## config.mk

```make
export PLATFORM = ihp-sg13g2
export DESIGN_NAME = static_arb
export DESIGN_NICKNAME = d
export VERILOG_FILES = /design/src/rtl/static_arb.sv
export SDC_FILE = /design/constraint.sdc
export NUM_CORES = 1
export LEC_CHECK = 0
export BUFFER_PORTS_ARGS = -buffer_cell sg13g2_buf_2
export CAP_MARGIN = 10
export CORE_ASPECT_RATIO = 1.2
export CORE_UTILIZATION = 56
export CTS_CLUSTER_SIZE = 6
export DETAILED_ROUTE_END_ITERATION = 7
export PLACE_DENSITY = 0.9
export SLEW_MARGIN = 20
export SYNTH_ARGS = -nofsm -noshare
export SYNTH_HDL_FRONTEND = slang
export SYNTH_SLANG_ARGS = --single-unit
```

## constraint.sdc

```tcl
create_clock -name clk -period 3.2 [get_ports clk]
set_input_delay 0.96 -clock clk [delete_from_list [all_inputs] [get_ports clk]]
set_output_delay 0.96 -clock clk [all_outputs]
set_load 0.005 [all_outputs]
```

## src/rtl/static_arb.sv

```systemverilog
// rtl/static_arb.sv - round-robin scheduler sharing one byte-popcount datapath across NUM_CH streams
// Optional stall abort enabled by defining STATIC_ARB_TIMEOUT_EN.
module static_arb #(
   parameter int NUM_CH    = 4,
   parameter int WORD_BITS = 256,
   parameter int CH_W      = $clog2(NUM_CH),
   parameter int CNT_W     = $clog2(WORD_BITS) + 1,
   parameter int TIMEOUT   = 64
) (
   input  logic                clk,
   input  logic                rst,
   input  logic [NUM_CH-1:0]   in_valid,
   input  logic [NUM_CH*8-1:0] in_data,
   output logic [NUM_CH-1:0]   in_ready,
   output logic                res_valid,
   input  logic                res_ready,
   output logic [CH_W-1:0]     res_ch,
   output logic [CNT_W-1:0]    res_ones,
   output logic [CNT_W-1:0]    res_zeros,
   output logic                res_err,
   output logic                busy
);
   localparam int BYTE_CNT = WORD_BITS / 8;

   localparam logic [1:0] S_IDLE    = 2'd0;
   localparam logic [1:0] S_COLLECT = 2'd1;
   localparam logic [1:0] S_DONE    = 2'd2;

   if (NUM_CH < 2 || (WORD_BITS % 8) != 0 || WORD_BITS < 16 || TIMEOUT < 1) begin : g_bad_cfg
      $error("static_arb: illegal parameter set");
   end

   logic [1:0]       state_q, state_d;
   logic [CH_W-1:0]  grant_q, grant_d;
   logic [CH_W-1:0]  last_grant_q, last_grant_d;
   logic [CNT_W-1:0] acc_q, acc_d;
   logic [CNT_W-1:0] beat_cnt_q, beat_cnt_d;
   logic [CH_W-1:0]  res_ch_q, res_ch_d;
   logic [CNT_W-1:0] res_ones_q, res_ones_d;
   logic [CNT_W-1:0] res_zeros_q, res_zeros_d;
   logic             res_err_q, res_err_d;

   logic [CH_W-1:0]  pick;
   logic             any_req;
   logic [7:0]       gnt_byte;
   logic             beat;
   logic [CNT_W-1:0] acc_sum;
   logic             timeout_hit;

   function automatic logic [3:0] popcount8(input logic [7:0] b);
      logic [3:0] n;
      n = '0;
      for (int i = 0; i < 8; i++) begin
         n = n + {3'b000, b[i]};
      end
      return n;
   endfunction

   // Highest offset is visited first so the nearest requester after last_grant wins.
   always_comb begin
      pick    = '0;
      any_req = 1'b0;
      for (int off = NUM_CH; off >= 1; off--) begin
         for (int c = 0; c < NUM_CH; c++) begin
            if (in_valid[c] && (c == (int'(last_grant_q) + off) % NUM_CH)) begin
               pick    = CH_W'(c);
               any_req = 1'b1;
            end
         end
      end
   end

   always_comb begin
      gnt_byte = '0;
      in_ready = '0;
      for (int c = 0; c < NUM_CH; c++) begin
         if (grant_q == CH_W'(c)) begin
            gnt_byte    = in_data[8*c +: 8];
            in_ready[c] = (state_q == S_COLLECT);
         end
      end
   end

   assign beat    = |(in_valid & in_ready);
   assign acc_sum = acc_q + CNT_W'(popcount8(gnt_byte));

`ifdef STATIC_ARB_TIMEOUT_EN
   localparam int TO_W = $clog2(TIMEOUT + 1);

   logic [TO_W-1:0] stall_q, stall_d;

   assign timeout_hit = (state_q == S_COLLECT) && !beat && (stall_q == TO_W'(TIMEOUT - 1));

   always_comb begin
      stall_d = stall_q;
      if (state_q != S_COLLECT || beat) begin
         stall_d = '0;
      end else begin
         stall_d = stall_q + TO_W'(1);
      end
   end

   always_ff @(posedge clk or posedge rst) begin
      if (rst) begin
         stall_q <= '0;
      end else begin
         stall_q <= stall_d;
      end
   end
`else
   assign timeout_hit = 1'b0;
`endif

   always_comb begin
      state_d      = state_q;
      grant_d      = grant_q;
      last_grant_d = last_grant_q;
      acc_d        = acc_q;
      beat_cnt_d   = beat_cnt_q;
      res_ch_d     = res_ch_q;
      res_ones_d   = res_ones_q;
      res_zeros_d  = res_zeros_q;
      res_err_d    = res_err_q;
      case (state_q)
         S_IDLE: begin
            if (any_req) begin
               grant_d    = pick;
               acc_d      = '0;
               beat_cnt_d = '0;
               state_d    = S_COLLECT;
            end
         end
         S_COLLECT: begin
            if (beat) begin
               acc_d      = acc_sum;
               beat_cnt_d = beat_cnt_q + CNT_W'(1);
               if (beat_cnt_q == CNT_W'(BYTE_CNT - 1)) begin
                  res_ones_d  = acc_sum;
                  res_zeros_d = CNT_W'(WORD_BITS) - acc_sum;
                  res_ch_d    = grant_q;
                  res_err_d   = 1'b0;
                  state_d     = S_DONE;
               end
            end else if (timeout_hit) begin
               // Aborted window reports only the bytes actually received.
               res_ones_d  = acc_q;
               res_zeros_d = (beat_cnt_q << 3) - acc_q;
               res_ch_d    = grant_q;
               res_err_d   = 1'b1;
               state_d     = S_DONE;
            end
         end
         S_DONE: begin
            if (res_ready) begin
               last_grant_d = grant_q;
               state_d      = S_IDLE;
            end
         end
         default: state_d = S_IDLE;
      endcase
   end

   always_ff @(posedge clk or posedge rst) begin
      if (rst) begin
         state_q      <= S_IDLE;
         grant_q      <= '0;
         last_grant_q <= CH_W'(NUM_CH - 1);
         acc_q        <= '0;
         beat_cnt_q   <= '0;
         res_ch_q     <= '0;
         res_ones_q   <= '0;
         res_zeros_q  <= '0;
         res_err_q    <= 1'b0;
      end else begin
         state_q      <= state_d;
         grant_q      <= grant_d;
         last_grant_q <= last_grant_d;
         acc_q        <= acc_d;
         beat_cnt_q   <= beat_cnt_d;
         res_ch_q     <= res_ch_d;
         res_ones_q   <= res_ones_d;
         res_zeros_q  <= res_zeros_d;
         res_err_q    <= res_err_d;
      end
   end

   assign res_valid = (state_q == S_DONE);
   assign busy      = (state_q != S_IDLE);
   assign res_ch    = res_ch_q;
   assign res_ones  = res_ones_q;
   assign res_zeros = res_zeros_q;
   assign res_err   = res_err_q;

endmodule

```

Yosys cells after proc, flatten, opt, wreduce, memory -nomap -nowiden
Index checks and enable logic that the tools add are counted.
- register bits: 45
- latch bits: 0
- memory bits (writable): 0
- bits in read-only memories: 0
- bits of input ports: 39
- memories kept: 0
- $add $sub $neg: 14
- $mul: 0
- divide/modulo/power cells: 0
- magnitude comparators: 0
- equal/unequal tests: 22
- shift operators: 0
- mux-type cells: 57
- bitwise operators: 5
- reductions and logical operators: 34
- operator list (cell ; count):
    $logic_not A32 Y1 ; 4
    $mux W9 ; 7
    $mux W2 ; 20
    $pmux W9 S2 ; 2
    $mux W8 ; 4
    $eq A3 B3 Y1 const A ; 8
    $mux W1 ; 23
    $add A4 B1 Y4 ; 4
    $logic_and A1 B1 Y1 ; 16
    $eq A2 B3 Y1 const A ; 4
    $add A9 B1 Y9 const B ; 1
    $add A9 B4 Y9 ; 1
    $eq A9 B5 Y1 const B ; 1
    $sub A9 B9 Y9 const A ; 1
    $reduce_or A2 Y1 ; 4
    $eq A2 B2 Y1 const B ; 3
    $pmux W2 S3 ; 1
    $reduce_and A3 Y1 ; 2
    $add A2 B1 Y2 const B ; 2
    $add A2 B2 Y2 const B ; 2
    $add A3 B1 Y4 ; 1
    $and A1 B1 Y1 const A ; 4
    $and A4 B4 Y4 ; 1
    $eq A2 B1 Y1 const B ; 2
    9 further kinds ; 14

Longest topological paths before layout
Gate-level depths: netlist of run 1.
- depth in word-level cells: 23
- depth in mapped cells: 14

Worst setup path before layout of run 1
No wires, ideal clock.
- kind: input port to flip-flop
- start: input in_data[18]
- end: register res_zeros_q[6] (netlist: res_zeros[6])
- arrival: 2859 ps
- required time: 3073 ps
- slack: 214 ps
- cell stages on the path: 13
- buffers on the path: 1
- path through: mux4_1 xor2_1 xnor2_1 xnor2_1 xnor2_1 a21oi_2 a221oi_1 nand3_1 buf_4 nor3_1 a21oi_1 o21ai_1 nor4_2
- longest elaborated chain between the ends: 12
- ends and longest elaborated chain (item ; line ; RTL):
    from (decl) ; 13 ; input logic [NUM_CH*8-1:0] in_data,
    $mux W8 (2 in series) ; 77 ; if (grant_q == CH_W'(c)) begin
    $add A2 B1 Y3 ; 54 ; n = n + {3'b000, b[i]};
    $add A3 B1 Y4 ; 54 ;
    $add A4 B1 Y4 (4 in series) ; 54 ;
    $add A9 B4 Y9 ; 85 ; assign acc_sum = acc_q + CNT_W'(popcount8(gnt_byte));
    $sub A9 B9 Y9 ; 139 ; res_zeros_d = CNT_W'(WORD_BITS) - acc_sum;
    $mux W9 ; 137 ; if (beat_cnt_q == CNT_W'(BYTE_CNT - 1)) begin
    $mux W9 ; 134 ; if (beat) begin
    to (signal assigned) ; 182 ; res_zeros_q <= res_zeros_d;
    to (decl) ; 40 ; logic [CNT_W-1:0] res_zeros_q, res_zeros_d;
Every way passes these cells. The select of a mux whose other input is x is not followed.
A chain may end at the register's enable or synchronous reset.

Final worst setup path of run 1
- start: input in_data[26]
- end: register res_zeros_q[8] (netlist: res_zeros[8])
- longest elaborated chain between the ends: 11
- ends and longest elaborated chain (item ; line):
    $mux W8 ; 77
    $add A2 B1 Y3 ; 54
    $add A3 B1 Y4 ; 54
    $add A4 B1 Y4 (4 in series) ; 54
    $add A9 B4 Y9 ; 85
    $sub A9 B9 Y9 ; 139
    $mux W9 ; 137
    $mux W9 ; 134
Every way passes these cells. The select of a mux whose other input is x is not followed.

==> results of run 1 <==
==> kinds of logic after synthesis <==
kind of cell | Yosys count | share of synthesized area, %
and+or+nand+nor | 134 | 22.6
AOI/OAI and AO/OA | 92 | 17.1
DFF | 43 | 40.2
buffers and inverters | 33 | 5.30
xor gates and xnor gates | 27 | 7.48
muxes | 12 | 7.20
other | 1 | 0.139
==> per-layer routing <==
layer / vias to the layer above / global-route usage [%] / share of wire, %
Metal2: 1221 / 25.5 / 62
Metal4: 0 / 0 / 4.2
Metal1: 1424 / - / -
Metal5: - / 0 / 0
Metal3: 85 / 9.36 / 34
==> cells in the mapped netlist (all sizes together), types with 4 or more instances <==
master,count
inv,13
nand3,15
nand4,4
nor3,9
a22oi,4
a21oi,27
a21o,4
nor2,24
nand2,38
nor4,6
and2,15
xor2,8
nor2b,5
or2,7
mux2,4
o21ai,52
xnor2,19
dfrbpq,43
buf,20
mux4,8
a221oi,5
==> state kept, by name (all words and copies together), names as in the netlist <==
register and cells:
acc_q 9, beat_cnt_q 9, res_ones 9, res_zeros 8
grant_q 2, last_grant_q 2, res_ch 2, state_q 2
==> layout by cell type, fill, tap and decap left out, types with 8 or more instances in the layout <==
| cell type | instances |
|---|---|
| a21oi_1 | 25 |
| nor2_1 | 24 |
| dfrbpq_1 | 43 |
| o21ai_1 | 52 |
| nor3_1 | 8 |
| inv_1 | 18 |
| nand2_1 | 38 |
| buf_4 | 9 |
| xnor2_1 | 19 |
| mux4_1 | 8 |
| buf_2 | 64 |
| and2_1 | 15 |
| xor2_1 | 8 |
| nand3_1 | 15 |
| buf_1 | 34 |
==> per-stage QoR <==
step | setup TNS [ns] | setup slack (ns) | util, %
after global placement | 0 | 0.0742 | 65.4
after global routing | 0 | 0.0200 | 67.1
final | 0 | 0.217 | 67.1
after floorplan | 0 | 0.214 | -
after CTS | 0 | 0.217 | 67.1
after detailed placement | -0.0232 | -0.0214 | 65.4
==> area by class of cell <==
cell class / instances / area (µm²) / area share, %
clock buffers: 9 / 131 / 2.17
clock inverters: 5 / 27.2 / 0.452
inverters: 13 / 70.8 / 1.18
multi-input cells: 265 / 2850 / 47.3
flip-flops and latches: 43 / 2110 / 35.0
tie cells: 1 / 7.26 / 0.121
repair buffers: 98 / 827 / 13.7
==> worst max-delay path: cells and delay by family <==
kind | cells | cell delay [ns]
xor gates and xnor gates | 5 | 0.81
AOI/OAI and AO/OA | 4 | 0.50
and+or+nand+nor | 2 | 0.32
muxes | 1 | 0.27
buffers and inverters | 2 | 0.24
==> final timing paths <==
path | from | to | slack [ns] | cells past startpoint
min | res_ch[0] | res_ch[0] | 0.29 | 2
min in group asynchronous | rst | last_grant_q[0] | 1.06 | 2
max reg2reg | grant_q[0] | res_zeros[8] | 0.66 | 13
max in group asynchronous | rst | res_ones[0] | 1.59 | 4
min reg2reg | res_ch[0] | res_ch[0] | 0.29 | 2
max | in_data[26] | res_zeros[8] | 0.22 | 14
==> run summary, run 1 <==
Worst EP required - 3.31 ns
RSZ-0062 raised after global routing - false
Layout Cells excl Fill - 434
GRT Util Overall - 8.13%
Setup crit start kind - input port
Critical-path maximum fanout - 8
Worst clock skew - 0.00573 ns
Post-CTS setup buffer count - 0
Final WL - 10.1 mm
Number of clock sinks - 43
Post-synthesis sequential area ratio - 40.2%
Worst path cell trace - buf_2 > mux4_1 > xor2_1 > xnor2_1 > xnor2_1 > xnor2_1 > a21oi_2 > a221oi_1 > nand3_1 > buf_1 > and3_1 > a22oi_1 > xnor2_1 > o21ai_1
RD Place Congestion - 0.542
Max-fanout violation count - 0
CTS root buf - buf_4
Mapped Area - 0.00524 mm²
Share of cells above drive strength 1 - 18.0%
Final Critical Period - 2.98 ns
Worst-Skew Late Latency - 0.22 ns
DR vias - 2730
Synth Flop Type - dfrbpq_1
TritonCTS Buffers - 9
Maximum root-to-sink buffer count - 2
Routed Antenna Nets - 0
Wire per inst - 23.3 µm
Slowest stage cell on the critical path - mux4_1
Critical path class - in -> reg
Vias per inst - 6.29
Fmax achieved - 335 MHz
CP max stage delay - 0.27 ns
Tap cell count - 0
Diodes inserted - 0
# DRC - 0
Cell mode on critical path - xnor2_1
Syn Area/Cell - 15.3 µm²
Area contributors post-synth - dfrbpq_1 (40%), o21ai_1 (9.0%), mux4_1 (5.8%), nand2_1 (5.3%), xnor2_1 (5.3%)
Row cnt - 27
Largest net degree at the start of global routing - 9
CP Data Arrival Time - 3.09 ns
Synth Register Bits - 43
Design Area, Final - 0.00602 mm²
Gr ovfl total - 0
CTS tree - built
Final setup viols - 0
Synth unique cells - 34
Metal4 wire len - 420 µm
Synth top area share - 40.2%
Final period utilization - 93.2%
Port Buffers - 64
Initial antenna violation count - 0
Die area - 0.0174 mm²
Core box area - 0.00896 mm²
First-pass GRT wire length - 16.2 mm
Wl on Metal2 - 6.28 mm
Cells after Synth - 342
MaxCap Viol Count - 0
Final Max Tran Viols - 0
CTS Hold Buffers Added - 0
Die Span Y - 141 µm
Starting Density - 58.4%
Filler cells - 445
CTS clk-pin slew, worst paths - 0.04 ns
Status - finished clean
Starting DRT DRC Count - 255
Worst Tran Pin Value - 0.271 ns
Largest area contributor in the netlist - dfrbpq_1
Worst Setup End Kind - flop
WHS - 0.285 ns
Syn. warnings - 1
Fin. Hold Viols - 0
Hpwl dp - 8.29 mm
Nets - 470
I/O pins - 66
Syn Nets - 381
Area growth syn-to-layout - 14.9%
CTS resizes - 0
Die W - 123 µm
Max_slew headroom - 89.2%
Dpl cells - 420
Vias in the first global route - 2597
First-pass DRT Iterations - 4
Min-delay worst type - reg -> reg
H-tree depth - 3
DR WL Metal3 - 3.41 mm
DP Area - 0.00586 mm²
Power of run 1 is left out: the tool's default activity adds up to more than one toggle a clock period on the data nets, which glitch-free logic cannot reach.
==> run 2, diff against run 1 <==
--- a/config.mk
+++ b/config.mk
@@ -9,6 +9,7 @@
 export CAP_MARGIN = 10
 export CORE_ASPECT_RATIO = 1.2
 export CORE_UTILIZATION = 56
+export CTS_BUF_LIST = sg13g2_buf_16
 export CTS_CLUSTER_SIZE = 6
 export DETAILED_ROUTE_END_ITERATION = 7
 export PLACE_DENSITY = 0.9
==> run 2 against run 1 <==
Via count grew 2.8%; cell count rose by 2.1%; setup slack got worse by 0.082 ns; critical endpoint is now acc_q[7].
==> run summary, run 2 (synthesis gave the netlist of run 1 again) <==
Hpwl dp - 8.29 mm
Worst r2r src - grant_q[0]
Top cell family by delay on the critical path - compound AO/OA/AOI/OAI gates
Critical path depth - 17
I/O pins - 66
Vias in the first global route - 2606
Die area - 0.0174 mm²
CTS resizes - 0
Final Critical Period - 3.07 ns
Worst clock skew - 0.00394 ns
Setup crit start kind - input port
Largest net degree at the start of global routing - 9
Slowest stage cell on the critical path - mux4_1
Post-CTS setup buffer count - 0
Diodes inserted - 0
Area growth syn-to-layout - 21.4%
Port Buffers - 64
Wire per inst - 24.7 µm
Max-fanout violation count - 0
DR vias - 2807
Max_slew headroom - 89.2%
First-pass DRT Iterations - 4
# DRC - 0
Gr ovfl total - 0
Final setup viols - 0
Die Span Y - 141 µm
Most frequent cells in the layout - buf_2 (65), o21ai_1 (52), dfrbpq_1 (43)
Critical-path maximum fanout - 7
Hold Crit Endpoint - res_zeros[5]
Reg2reg setup slack - 0.65 ns
Row cnt - 27
GRT Util Overall - 8.68%
CTS clk-pin slew, worst paths - 0.02 ns
Initial antenna violation count - 0
Critical path class - in -> reg
Fmax achieved - 326 MHz
Worst-Skew Late Latency - 0.16 ns
Worst Setup End Kind - flop
Nets - 479
WHS - 0.278 ns
Die W - 123 µm
Worst reg2reg path depth - 16
RD Place Congestion - 0.542
Hold_sp - res_zeros[5]
Number of clock sinks - 43
Worst Tran Pin Value - 0.272 ns
Fin. Hold Viols - 0
TritonCTS Buffers - 9
Vias per inst - 6.34
Commonest non-fill, non-tap cell in the layout - buf_2
Core box area - 0.00896 mm²
Maximum root-to-sink buffer count - 2
Share of cells above drive strength 1 - 17.8%
MaxCap Viol Count - 0
Worst reg2reg endpoint - acc_q[7]
Status - finished clean
Final WL - 10.9 mm
Min-delay worst type - reg -> reg
Starting Density - 58.4%
Worst Hold Depth - 2
First-pass GRT wire length - 17.0 mm
Final Max Tran Viols - 0
Routed Antenna Nets - 0
CTS tree - built
CP Data Arrival Time - 3.10 ns
Starting DRT DRC Count - 294
Bufs and invs on worst path - 5
Worst path cell trace - buf_2 > mux4_1 > xor2_1 > xnor2_1 > xnor2_1 > buf_2 > buf_1 > or2_1 > a21oi_1 > o21ai_1 > nand4_1 > a21oi_2 > buf_1 > buf_1 > a21oi_1 > o21ai_1 > o21ai_1
CP max stage delay - 0.27 ns
Final period utilization - 95.8%
CTS Hold Buffers Added - 0
Worst EP required - 3.24 ns
Tap cell count - 0
H-tree depth - 3
CTS root buf - buf_16
## run 2: worst max-delay path by stage
stage | from | end | slack, ns
CTS | in_data[26] | res_zeros[8] | 0.14
detailed placement | in_data[26] | res_zeros[8] | -0.02
finish | in_data[26] | acc_q[7] | 0.13
floorplan | in_data[18] | res_zeros[6] | 0.21
global route | in_data[28] | res_zeros[8] | -0.04
global placement | in_data[8] | res_zeros[8] | 0.07
## run 2: area by class of cell
class                   instances  area (µm²)
tie cells                       1        7.26
clock buffers                   9         408
flip-flops and latches         43        2110
multi-input cells             265        2850
fillers                       390        2600
repair buffers                107         894
inverters                      13        70.8
clock inverters                 5        27.2
## run 2: worst min-delay path, stage by stage, from the launching register on
cell	delay [ns]
dfrbpq_1	0.17
nand2_1	0.03
o21ai_1	0.04
## run 2: through the flow
stage / cell area [µm²] / cells / setup WS (ns) / utilization (%) / TNS (ns)
final: 6360 / 443 / 0.134 / 71.0 / 0
after floorplan: 5240 / 342 / 0.214 / - / 0
after CTS: 6300 / 434 / 0.144 / 70.2 / 0
after detailed placement: 5860 / 420 / -0.0214 / 65.4 / -0.0232
after global placement: 5860 / 420 / 0.0742 / 65.4 / 0
after global routing: 6360 / 443 / -0.0447 / 71.0 / -0.0976
## run 2: routing by layer
layer	global-route usage, %	vias to the layer above	routed length (µm)
Metal1	-	1443	-
Metal2	27.7	1217	6580
Metal3	9.64	145	3470
Metal4	0	2	854
Metal5	0	-	30
Power of run 2 is left out for the same reason.
